`src/rtl/writeback_sequencer_pkg.sv`:
```
// rtl/writeback_sequencer_pkg.sv - shared op-class, state and rd source-select types
package JZJCoreFTypes;

    typedef enum logic [2:0] {
        OP_NONE   = 3'd0,
        OP_ALU    = 3'd1,
        OP_LOAD   = 3'd2,
        OP_IMM    = 3'd3,
        OP_JUMP   = 3'd4,
        OP_STORE  = 3'd5,
        OP_BRANCH = 3'd6
    } OpClass_t;

    typedef enum logic [1:0] {
        IDLE      = 2'd0,
        EXEC      = 2'd1,
        LOAD_WAIT = 2'd2,
        WB        = 2'd3
    } StateWB_t;

    typedef struct packed {
        logic memory;
        logic alu;
        logic immediateFormer;
        logic branchALU;
    } RDSourceSelectLines_t;

    localparam RDSourceSelectLines_t SEL_NONE   = 4'b0000;
    localparam RDSourceSelectLines_t SEL_MEMORY = 4'b1000;
    localparam RDSourceSelectLines_t SEL_ALU    = 4'b0100;
    localparam RDSourceSelectLines_t SEL_IMM    = 4'b0010;
    localparam RDSourceSelectLines_t SEL_BRALU  = 4'b0001;

    // Unused encoding (3'd7) collapses to OP_NONE so it retires without side effects.
    function automatic OpClass_t decode_op(input logic [2:0] raw);
        OpClass_t op;
        case (raw)
            3'd1:    op = OP_ALU;
            3'd2:    op = OP_LOAD;
            3'd3:    op = OP_IMM;
            3'd4:    op = OP_JUMP;
            3'd5:    op = OP_STORE;
            3'd6:    op = OP_BRANCH;
            default: op = OP_NONE;
        endcase
        return op;
    endfunction

    // rd source for single-cycle classes; loads take the memory path in WB instead.
    function automatic RDSourceSelectLines_t exec_select(input OpClass_t op);
        RDSourceSelectLines_t sel;
        case (op)
            OP_ALU:  sel = SEL_ALU;
            OP_IMM:  sel = SEL_IMM;
            OP_JUMP: sel = SEL_BRALU;
            default: sel = SEL_NONE;
        endcase
        return sel;
    endfunction

    function automatic logic writes_rd(input OpClass_t op);
        return (op == OP_ALU) || (op == OP_IMM) || (op == OP_JUMP);
    endfunction

endpackage

```
`src/rtl/writeback_sequencer_load_timeout_counter.sv`:
```
// rtl/writeback_sequencer_load_timeout_counter.sv - cycle counter bounding time spent waiting for a load
module load_timeout_counter #(
    parameter int MEM_TIMEOUT = 16
) (
    input  logic clock,
    input  logic reset,
    input  logic clear,
    input  logic enable,
    output logic expired
);

    localparam int TIMEOUT_WIDTH = $clog2(MEM_TIMEOUT + 1);

    logic [TIMEOUT_WIDTH-1:0] count;

    assign expired = (count == TIMEOUT_WIDTH'(MEM_TIMEOUT - 1));

    // Count wait cycles; hold at the expiry value so the counter can never wrap.
    always_ff @(posedge clock or posedge reset) begin
        if (reset) begin
            count <= '0;
        end else if (clear) begin
            count <= '0;
        end else if (enable && !expired) begin
            count <= count + 1'b1;
        end
    end

endmodule

```
`src/rtl/writeback_sequencer.sv`:
```
// rtl/writeback_sequencer.sv - sequences instruction writeback into the register file
import JZJCoreFTypes::*;

module writeback_sequencer #(
    parameter int MEM_TIMEOUT = 16
) (
    input  logic       clock,
    input  logic       reset,
    input  logic       instr_valid,
    output logic       instr_ready,
    input  logic [2:0] op_class,
    input  logic [4:0] rd_index_in,
    output logic       mem_req,
    input  logic       mem_resp_valid,
    output logic [3:0] rd_source_select,
    output logic       rd_write_enable,
    output logic [4:0] rd_index_out,
    output logic       pc_advance,
    output logic       fault,
    input  logic       fault_clear
);

    StateWB_t             state;
    OpClass_t             op_q;
    logic [4:0]           rd_q;
    logic                 abandon_q;
    logic                 fault_q;
    logic                 expired;
    logic                 timeout_hit;
    RDSourceSelectLines_t sel;
    logic                 we;
    logic                 mr;
    logic                 pca;

    // A response arriving on the expiry cycle still wins over the timeout.
    assign timeout_hit = (state == LOAD_WAIT) && !mem_resp_valid && expired;

    load_timeout_counter #(
        .MEM_TIMEOUT(MEM_TIMEOUT)
    ) u_timeout (
        .clock  (clock),
        .reset  (reset),
        .clear  (state == IDLE),
        .enable (state == LOAD_WAIT),
        .expired(expired)
    );

    // Writeback FSM: latch op/rd on accept, wait on loads, record abandons and faults.
    always_ff @(posedge clock or posedge reset) begin
        if (reset) begin
            state     <= IDLE;
            op_q      <= OP_NONE;
            rd_q      <= 5'd0;
            abandon_q <= 1'b0;
            fault_q   <= 1'b0;
        end else begin
            abandon_q <= timeout_hit;
            if (timeout_hit) begin
                fault_q <= 1'b1;
            end else if (fault_clear) begin
                fault_q <= 1'b0;
            end
            case (state)
                IDLE: begin
                    if (instr_valid) begin
                        op_q  <= decode_op(op_class);
                        rd_q  <= rd_index_in;
                        state <= (decode_op(op_class) == OP_LOAD) ? LOAD_WAIT : EXEC;
                    end
                end
                EXEC: begin
                    state <= IDLE;
                end
                LOAD_WAIT: begin
                    if (mem_resp_valid) begin
                        state <= WB;
                    end else if (expired) begin
                        state <= IDLE;
                    end
                end
                WB: begin
                    state <= IDLE;
                end
                default: begin
                    state <= IDLE;
                end
            endcase
        end
    end

    // Moore output decode from registered state and latched op/rd only.
    always_comb begin
        sel = SEL_NONE;
        we  = 1'b0;
        mr  = 1'b0;
        pca = abandon_q;
        case (state)
            EXEC: begin
                sel = exec_select(op_q);
                we  = writes_rd(op_q) && (rd_q != 5'd0);
                pca = 1'b1;
            end
            LOAD_WAIT: begin
                mr = 1'b1;
            end
            WB: begin
                sel = SEL_MEMORY;
                we  = (rd_q != 5'd0);
                pca = 1'b1;
            end
            default: begin
                sel = SEL_NONE;
            end
        endcase
    end

    assign instr_ready      = (state == IDLE);
    assign rd_source_select = sel;
    assign rd_write_enable  = we;
    assign mem_req          = mr;
    assign pc_advance       = pca;
    assign rd_index_out     = rd_q;
    assign fault            = fault_q;

endmodule

```
`config.mk`:
```
export PLATFORM = asap7
export DESIGN_NAME = writeback_sequencer
export DESIGN_NICKNAME = d
export VERILOG_FILES = /design/src/rtl/writeback_sequencer_pkg.sv /design/src/rtl/writeback_sequencer_load_timeout_counter.sv /design/src/rtl/writeback_sequencer.sv
export SDC_FILE = /design/constraint.sdc
export NUM_CORES = 1
export LEC_CHECK = 0
export BUFFER_PORTS_ARGS = -buffer_cell BUFx2_ASAP7_75t_R
export CELL_PAD_IN_SITES_DETAIL_PLACEMENT = 0
export CELL_PAD_IN_SITES_GLOBAL_PLACEMENT = 1
export CORE_MARGIN = 2.5
export CORE_UTILIZATION = 45
export CORNER = WC
export CTS_CLUSTER_DIAMETER = 30
export DETAILED_ROUTE_END_ITERATION = 10
export PLACE_DENSITY_LB_ADDON = 0.1
export SLEW_MARGIN = 25
export SYNTH_ARGS = -nofsm -noshare
export SYNTH_HDL_FRONTEND = slang
export SYNTH_SLANG_ARGS = --single-unit
```
`constraint.sdc`:
```
# times in ps, capacitances in fF
create_clock -name clock -period 760 [get_ports clock]
set_clock_uncertainty 5 [all_clocks]
set_input_delay 38 -clock clock [delete_from_list [all_inputs] [get_ports clock]]
set_output_delay 38 -clock clock [all_outputs]
set_load 0.5 [all_outputs]
```
==> results of run 1 <==
==> layout by cell type (no fill, tap or decap) <==
cell type,instances
INVx6,1
AOI21x1,2
INVx4,2
OA211x2,4
AND5x1,4
BUFx4f,2
OR5x2,1
AND2x2,2
AO21x1,5
DFFASRHQNx1,17
INVx1,18
BUFx2,34
OR4x2,1
OR3x1,2
OA31x2,1
AOI211x1,4
INVx2,1
OR4x1,1
NOR2x1,2
NAND2x1,1
AND4x1,1
NAND3x1,1
NAND2x2,1
OA21x2,9
OA22x2,1
AND3x2,1
AND3x1,2
OR2x2,5
AO32x1,1
TIEHIx1,17
==> area by class of cell <==
class                      count  area [um2]  area share [%]
timing repair buffer          33       2.493           13.90
tie                           17      0.7436           4.146
clock buffer                   3      0.2187           1.220
multi-input combinational     52       5.788           32.28
clock inverter                 1     0.08748          0.4878
inverter                      21       1.050           5.854
tap                           38       1.108           6.179
sequential                    17       6.444           35.93
==> worst reg2reg max path: stages (launching register included) <==
cell	delay [ps]
DFFASRHQNx1	173
NAND3x1	101
OR2x2	53
OA21x2	31
==> worst paths after layout <==
check / from / to
worst min register to register: u_timeout.count[3] / u_timeout.count[3]
max in group asynchronous: reset / op_q[1]
worst max-delay path: state[0] / rd_source_select[0]
min in group asynchronous: reset / fault
worst min-delay path: op_class[1] / state[1]
worst max register to register: state[0] / rd_index_out[0]
==> cells by family after synthesis <==
kind of cell	Yosys count	share of synthesized area [%]
flip-flops	17	46.87
AO/OA/AOI/OAI	27	23.54
buffers and inverters	24	10.71
AND/OR/NAND/NOR	25	18.56
other	1	0.3181
==> report_power, final <==
part | internal (mW) | switching, mW | leakage, nW
Sequential | 0.0277 | 0.00906 | 37.4
Combinational | 0.0217 | 0.0182 | 125
Clock | 0.00373 | 0.00722 | 4.24
==> flip-flops by register name (all words and copies together), names as in the netlist <==
register,count
rd_index_out,5
u_timeout.count,5
op_q,3
state,2
abandon_q,1
fault,1
==> routing by layer <==
layer	vias to the layer above	GRT usage, %	part of all wire (%)
M1	405	-	-
M2	555	5.381	30
M3	52	7.326	54
M4	21	2.217	9.5
M5	0	1.506	5.6
M6	0	0	0
M7	-	0	0
==> what timing repair did <==
action / 4_1_cts / 5_1_grt
setup buffers: 0 / 0
hold endpoints to repair: 3 / 2
hold buffers: 3 / 2
==> reports/results.tsv, run 1 <==
stage	metric	value	unit
status	status	completed	
sta	worst_pin_slew	189.3	ps
finish	layoutNonFillerInstCount	182	
pwr	power	0.08765	mW
route	vias	1033	
pwr	pwr_density_cell	4887	mW/mm2
synth	synth_common_cells	INVx1 (18), DFFASRHQNx1 (17), OA21x2 (9)	
cts	numCtsBuffers	3	
route	dr_wl_m4	29	um
floorplanning	pin_count	27	
synth	synth.yosys.seq_area_share	46.87	%
global_route	grt_pass1_wl	474	um
route	dr.pass1.iters	3	
cts	htreeDepth	1	
critical_path	critPathMaxFanout	10	
floorplanning	dieArea	110.8	um2
global_route	grt_pass1_vias	1027	
min_path	min_delay_path_depth	3	
synth	syn_area	13.75	um2
critical_path	cp_slowest_stage_delay	173	ps
run	cap_violations	0	
synth	ys_warn_count	1	
pwr	leakage	166.3	nW
placement	place_area	17.03	um2
route	wl_per_cell	1.681	um
finish	fillers	175	
min_path	hold_class	primary input to flip-flop	
sta	finalHoldWorstSlack	8.911	ps
synth	synth_cell_type_count	31	
sta	finalHoldViolCount	0	
route	drc	0	
synth	avgSynthCellArea	0.1463	um2
floorplanning	coreArea	27.98	um2
route	vias_per_cell	5.676	
critical_path	worstSetupEndpointType	output port	
finish	drive_above_1_share	45.83	%
finish	final_nets	158	
critical_path	crit_path_top_delay_cell	DFFASRHQNx1	
route	wl_m3	165	um
cts	cts_buffer_depth	2	
sta	fin_ws	338.2	ps
finish	diodes	0	
synth	ys_top_cells_by_area	DFFASRHQNx1 (47%), OA21x2 (6.7%), INVx1 (5.7%)	
pwr	peakVddDrop	0.002229	V
cts	root_buffer	BUFx2	
critical_path	ff2ff_setup_slack	377	ps
placement	gp_congestion	0.4935	
floorplanning	row_count	19	
critical_path	cpLargestDelayFamily	flip-flops	
floorplanning	die_h	10.53	um
synth	async_flop_share	100.0	%
placement	placedCellCount	171	
cts	cts.sink_count	17	
route	wl	306	um
route	postRouteAntennaNets	0	
sta	min_period	421.8	ps
critical_path	reg2reg_depth	3	
critical_path	critical_path_buf_inv_count	2	
floorplanning	die_w	10.53	um
placement	io_buffers	26	
critical_path	arrival	379	ps
critical_path	cp.required	717	ps
critical_path	start_kind	flip-flop	
synth	synth_cells	94	
global_route	grt_overflow	0	
sta	rsz0062_at_grt	no	
global_route	grt_max_degree	18	
cts	path_clk_slew	53	ps
sta	slew_headroom	40.84	%
cts	cts_tree	built	
critical_path	path_cells	INVx6, AND5x1, BUFx2	
sta	finalMaxSlewViolations	0	
synth	yosysTopAreaCell	DFFASRHQNx1	
sta	fin_crit_sh	55.50	%
finish	fin_util	64.10	%
sta	max_freq	2.371	GHz
synth	ys_seq_elements	17	
finish	area_delta_synth_final	30.43	%
synth	synth_top_area_share	46.87	%
cts	cts_resized	0	
cts	clock_latency	69	ps
route	wl_m2	93	um
synth	yosysMostFrequentCell	INVx1	
route	drt_iter0_drc	26	
critical_path	cp.depth	3	
synth	ys.flop_type	DFFASRHQNx1	
finish	fin_area	17.93	um2
global_route	grt_util_all_layers	3.374	%
floorplanning	floorplan.initialDensity	49.14	%
critical_path	crit_type	flip-flop to output port	
sta	finalSetupViolCount	0	
sta	fin_setup_tns	0	ps
placement	dp_slack	379.4	ps
placement	hpwl	251.8	um
Power figures use the tool's default switching activity.
==> run 2, diff against run 1 <==
--- a/config.mk
+++ b/config.mk
@@ -9,7 +9,7 @@
 export CELL_PAD_IN_SITES_DETAIL_PLACEMENT = 0
 export CELL_PAD_IN_SITES_GLOBAL_PLACEMENT = 1
 export CORE_MARGIN = 2.5
-export CORE_UTILIZATION = 45
+export CORE_UTILIZATION = 42
 export CORNER = WC
 export CTS_CLUSTER_DIAMETER = 30
 export DETAILED_ROUTE_END_ITERATION = 10
==> constraint.sdc (replaced) <==
# times in ps, capacitances in fF
create_clock -name clock -period 399 [get_ports clock]
set_clock_uncertainty 5 [all_clocks]
set_input_delay 19.95 -clock clock [delete_from_list [all_inputs] [get_ports clock]]
set_output_delay 19.95 -clock clock [all_outputs]
set_load 0.5 [all_outputs]
==> reports/results.tsv, run 2 (synthesis results as in run 1) <==
stage	metric	value	unit	change
sta	finalMaxSlewViolations	0		unchanged
sta	fin_setup_tns	0	ps	unchanged
cts	clock_latency	65	ps	-4 ps
floorplanning	die_w	10.72	um	+1.8%
cts	cts.sink_count	17		unchanged
status	status	completed		
critical_path	worstSetupEndpointType	output port		
finish	layout_common_cells	BUFx2 (48), INVx1 (18), DFFASRHQNx1 (17), TIEHIx1 (17), OA21x2 (9)		
sta	finalHoldViolCount	0		unchanged
pwr	power	0.1769	mW	+100%
global_route	grt_pass1_vias	1035		+0.78%
pwr	peakVddDrop	0.005349	V	+140%
placement	io_buffers	26		unchanged
critical_path	r2r-start	state[1]		
sta	finalSetupViolCount	0		unchanged
route	wl_per_cell	1.545	um	-8.1%
sta	rsz0062_at_grt	no		
critical_path	cp.required	374	ps	-343 ps
critical_path	crit_type	flip-flop to output port		
floorplanning	dieArea	114.9	um2	+3.7%
finish	area_delta_synth_final	38.92	%	
critical_path	rr_endpoint	fault		
sta	max_freq	2.601	GHz	
finish	diodes	0		unchanged
placement	hpwl	248.1	um	-1.5%
run	cap_violations	0		unchanged
critical_path	ff2ff_setup_slack	51	ps	-326 ps
critical_path	path_cells	BUFx2, INVx6, AND5x1, BUFx2		
sta	worst_pin_slew	99.95	ps	-89.35 ps
cts	path_clk_slew	47	ps	-5 ps
finish	final_nets	172		+8.9%
cts	cts_tree	built		
sta	min_period	384.4	ps	
floorplanning	pin_count	27		unchanged
floorplanning	die_h	10.72	um	+1.8%
pwr	pwr_density_cell	9264	mW/mm2	+90%
floorplanning	floorplan.initialDensity	44.90	%	-4.2 points
route	vias	1064		+3.0%
route	drt_iter0_drc	22		-15%
critical_path	cp_slowest_stage_delay	108	ps	-64 ps
critical_path	setup.worst_path.start	state[0]		
global_route	grt_max_degree	18		unchanged
placement	gp_congestion	0.4782		-3.1%
global_route	grt_pass1_wl	480	um	+1.3%
cts	root_buffer	BUFx2		
global_route	grt_util_all_layers	3.289	%	-0.085 points
min_path	hold_class	primary input to asynchronous set/reset pin		
route	postRouteAntennaNets	0		unchanged
critical_path	start_kind	flip-flop		
critical_path	arrival	359	ps	-19 ps
sta	fin_crit_sh	96.34	%	
critical_path	crit_top_cell	BUFx2		
cts	htreeDepth	1		unchanged
floorplanning	row_count	20		+1
finish	drive_above_1_share	50.63	%	+4.8 points
pwr	leakage	183.4	nW	+10%
route	drc	0		unchanged
route	dr.pass1.iters	2		-1
cts	cts_resized	0		unchanged
route	vias_per_cell	5.374		-5.3%
route	wl	306	um	unchanged
floorplanning	coreArea	30.62	um2	+9.4%
global_route	grt_overflow	0		unchanged
critical_path	reg2reg_depth	5		+2
sta	slew_headroom	68.77	%	+28 points
critical_path	critPathMaxFanout	9		-1
critical_path	crit_path_top_delay_cell	DFFASRHQNx1		
finish	mostFrequentLayoutCell	BUFx2		
cts	cts_buffer_depth	2		unchanged
cts	numCtsBuffers	3		unchanged
==> run 2: cell count changes in the layout (fill, tap and decap cells not counted), sizes merged <==
cell | previous run | this run
BUF | 36 | 51
INV | 22 | 21
==> run 2: through the flow <==
step	worst slack, ps	cell area (um2)	utilization, %	cells	hold slack, ps
after detailed placement	73.49	17.31	56.52	176	53.45
after global routing	2.634	19.10	62.38	198	7.314
final	14.60	19.10	62.38	198	8.326
after global placement	77.13	17.31	56.52	176	52.72
after floorplan	75.48	14.45	-	110	24.79
after CTS	4.861	18.68	61.00	193	7.292
==> run 2: area by class of cell <==
type / instances / area (um2)
fill: 186 / 11.52
sequential: 17 / 6.444
multi-input combinational: 52 / 5.788
timing repair buffer: 47 / 3.485
tap: 40 / 1.166
inverter: 21 / 1.050
tie: 17 / 0.7436
clock buffer: 4 / 0.4228
==> run 2: per-layer routing <==
layer / up-vias / routed length, um / GRT usage (%)
M7: - / 0 / 0
M6: 0 / 0 / 0
M5: 0 / 14 / 1.083
M4: 19 / 30 / 2.320
M3: 49 / 169 / 7.252
M2: 563 / 92 / 5.347
M1: 433 / - / -
==> run 2: worst max path at each step <==
stage	to	slack (ps)	depth (start not counted)
floorplan	fault	75	4
global placement	state[0]	77	5
detailed placement	state[0]	73	5
CTS	rd_source_select[1]	5	4
global route	rd_source_select[2]	3	4
finish	rd_source_select[1]	15	4
==> run 2: worst max-delay path: cells and delay by family (launching register included) <==
| kind | cells | cell delay, ps |
|---|---|---|
| flops | 1 | 108 |
| simple gates | 1 | 63 |
| buf+inv | 3 | 122 |
==> run 2: what timing repair did <==
action | CTS | global route
setup buffers | 0 | 2
setup endpoints to repair | 0 | 3
endpoints found under the hold margin | 19 | 5
hold buffers | 13 | 1
==> run 2: report_power, final <==
part           switching, mW  internal, mW
combinational         0.0423        0.0449
clock                 0.0124        0.0143
sequential            0.0102        0.0527
==> run 3, diff against run 2 <==
--- a/config.mk
+++ b/config.mk
@@ -9,7 +9,7 @@
 export CELL_PAD_IN_SITES_DETAIL_PLACEMENT = 0
 export CELL_PAD_IN_SITES_GLOBAL_PLACEMENT = 1
 export CORE_MARGIN = 2.5
-export CORE_UTILIZATION = 42
+export CORE_UTILIZATION = 45
 export CORNER = WC
 export CTS_CLUSTER_DIAMETER = 30
 export DETAILED_ROUTE_END_ITERATION = 10
==> constraint.sdc (replaced) <==
# times in ps, capacitances in fF
create_clock -name clock -period 445 [get_ports clock]
set_clock_uncertainty 5 [all_clocks]
set_input_delay 22.25 -clock clock [delete_from_list [all_inputs] [get_ports clock]]
set_output_delay 22.25 -clock clock [all_outputs]
set_load 0.5 [all_outputs]
==> reports/results.tsv, run 3 (synthesis results as in run 1) <==
stage	metric	value	unit	change
status	status	finished with violations		
status	violations	negative hold slack		
placement	gp_congestion	0.4922		+2.9%
critical_path	cp.required	418	ps	+44 ps
route	drt_iter0_drc	11		-50%
route	wl	314	um	+2.6%
global_route	grt_pass1_vias	1100		+6.3%
pwr	peakVddDrop	0.004020	V	-25%
cts	cts.sink_count	17		unchanged
sta	finalSetupViolCount	0		unchanged
route	drc	0		unchanged
floorplanning	dieArea	110.8	um2	-3.6%
route	vias	1081		+1.6%
sta	finalHoldViolCount	3		+3
placement	io_buffers	26		unchanged
placement	hpwl	251.2	um	+1.2%
route	dr.pass1.iters	4		+2
critical_path	ff2ff_setup_slack	97	ps	+46 ps
pwr	leakage	176.0	nW	-4.1%
sta	finalHoldWorstSlack	-0.1892	ps	-8.515 ps
finish	area_delta_synth_final	35.31	%	
finish	layout_common_cells	BUFx2 (44), INVx1 (18), DFFASRHQNx1 (17), TIEHIx1 (17), OA21x2 (9)		
route	vias_per_cell	5.630		+4.8%
run	cap_violations	0		unchanged
floorplanning	floorplan.initialDensity	49.14	%	+4.2 points
sta	max_freq	2.392	GHz	
cts	clock_latency	69	ps	+4 ps
floorplanning	die_h	10.53	um	-1.8%
route	wl_per_cell	1.635	um	+5.8%
cts	cts_resized	0		unchanged
critical_path	crit_top_cell	BUFx2		
finish	drive_above_1_share	49.35	%	-1.3 points
global_route	grt_overflow	0		unchanged
global_route	grt_pass1_wl	488	um	+1.7%
finish	final_nets	168		-2.3%
critical_path	critPathMaxFanout	9		unchanged
sta	worst_pin_slew	140.0	ps	+40.09 ps
sta	finalMaxSlewViolations	0		unchanged
sta	min_period	418.1	ps	
sta	fin_crit_sh	93.96	%	
cts	htreeDepth	1		unchanged
critical_path	rr_endpoint	fault		
finish	diodes	0		unchanged
floorplanning	coreArea	27.98	um2	-8.6%
sta	rsz0062_at_grt	no		
finish	mostFrequentLayoutCell	BUFx2		
cts	root_buffer	BUFx2		
cts	numCtsBuffers	3		unchanged
critical_path	path_cells	BUFx2, INVx6, AND5x1, BUFx2		
finish	fin_area	18.60	um2	-2.6%
route	postRouteAntennaNets	0		unchanged
min_path	hold_class	primary input to asynchronous set/reset pin		
critical_path	r2r-start	u_timeout.count[0]		
pwr	pwr_density_cell	8122	mW/mm2	-12%
floorplanning	pin_count	27		unchanged
placement	place_area	17.10	um2	-1.2%
critical_path	start_kind	flip-flop		
finish	fillers	169		-9.1%
floorplanning	row_count	19		-5.0%
cts	cts_tree	built		
critical_path	cp_slowest_stage_delay	134	ps	+25 ps
critical_path	crit_type	flip-flop to output port		
cts	cts_buffer_depth	2		unchanged
sta	fin_setup_tns	0	ps	unchanged
sta	slew_headroom	56.24	%	-13 points
critical_path	arrival	391	ps	+31 ps
cts	path_clk_slew	53	ps	+6 ps
floorplanning	die_w	10.53	um	-1.8%
critical_path	reg2reg_depth	4		-1
global_route	grt_max_degree	18		unchanged
critical_path	worstSetupEndpointType	output port		
global_route	grt_util_all_layers	3.467	%	+0.18 points
critical_path	crit_path_top_delay_cell	DFFASRHQNx1		
run 3: changes by cell type in the layout (fill, tap and decap cells not counted), sizes merged:
cell  previous run  this run
BUF             51        46
INV             21        22
run 3: routing by layer:
metal  GRT usage [%]  wire, um  share of wire, %  up-vias
M1                 -         -                 -      425
M2             5.218        87                28      569
M3             7.463       161                51       66
M4             2.326        42                13       21
M5             1.946        23               7.3        0
M6                 0         0                 0        0
M7                 0         0                 0        -
run 3: where the power goes:
group	internal [mW]	switching (mW)	total [mW]
sequential	0.0472	0.0127	0.0600
combinational	0.0377	0.0344	0.0723
clock	0.00638	0.0125	0.0189
run 3: worst max-delay path by stage:
stage	start	end	slack (ps)	cells after the start
floorplan	u_timeout.count[0]	fault	121	4
global placement	state[1]	rd_index_out[2]	105	3
detailed placement	state[1]	state[1]	103	3
CTS	state[0]	rd_source_select[0]	25	4
global route	state[0]	rd_source_select[0]	18	4
finish	state[0]	rd_source_select[0]	27	4
run 3: timing repair:
action | in CTS | in global routing
setup buffers | 0 | 0
hold buffers | 13 | 1
endpoints found under the hold margin | 26 | 4
run 3: critical path: cells and delay by family (launching register included):
family        cells  cell delay (ps)
simple gates      1               64
buf+inv           3              124
flops             1              134
run 3: through the flow:
stage / total power, mW / worst slack, ps / hold slack (ps) / instances / util, %
after global routing: 0.1576 / 17.60 / 3.067 / 192 / 66.49
final: 0.1511 / 26.90 / -0.1892 / 192 / 66.49
after CTS: 0.1518 / 24.57 / 6.923 / 189 / 65.61
after detailed placement: 0.1322 / 103.5 / 55.60 / 172 / 61.13
after global placement: 0.1314 / 105.1 / 54.85 / 172 / 61.13
after floorplan: 0.1158 / 121.5 / 27.09 / 110 / -
run 3: cell type report:
| cell class | instances | area [um2] | area share [%] |
|---|---|---|---|
| clock buffers | 3 | 0.2187 | 1.176 |
| clock inverters | 1 | 0.08748 | 0.4702 |
| inverters | 21 | 1.050 | 5.643 |
| multi-input cells | 52 | 5.788 | 31.11 |
| flip-flops and latches | 17 | 6.444 | 34.64 |
| well taps | 38 | 1.108 | 5.956 |
| tie cells | 17 | 0.7436 | 3.997 |
| repair buffers | 43 | 3.164 | 17.01 |
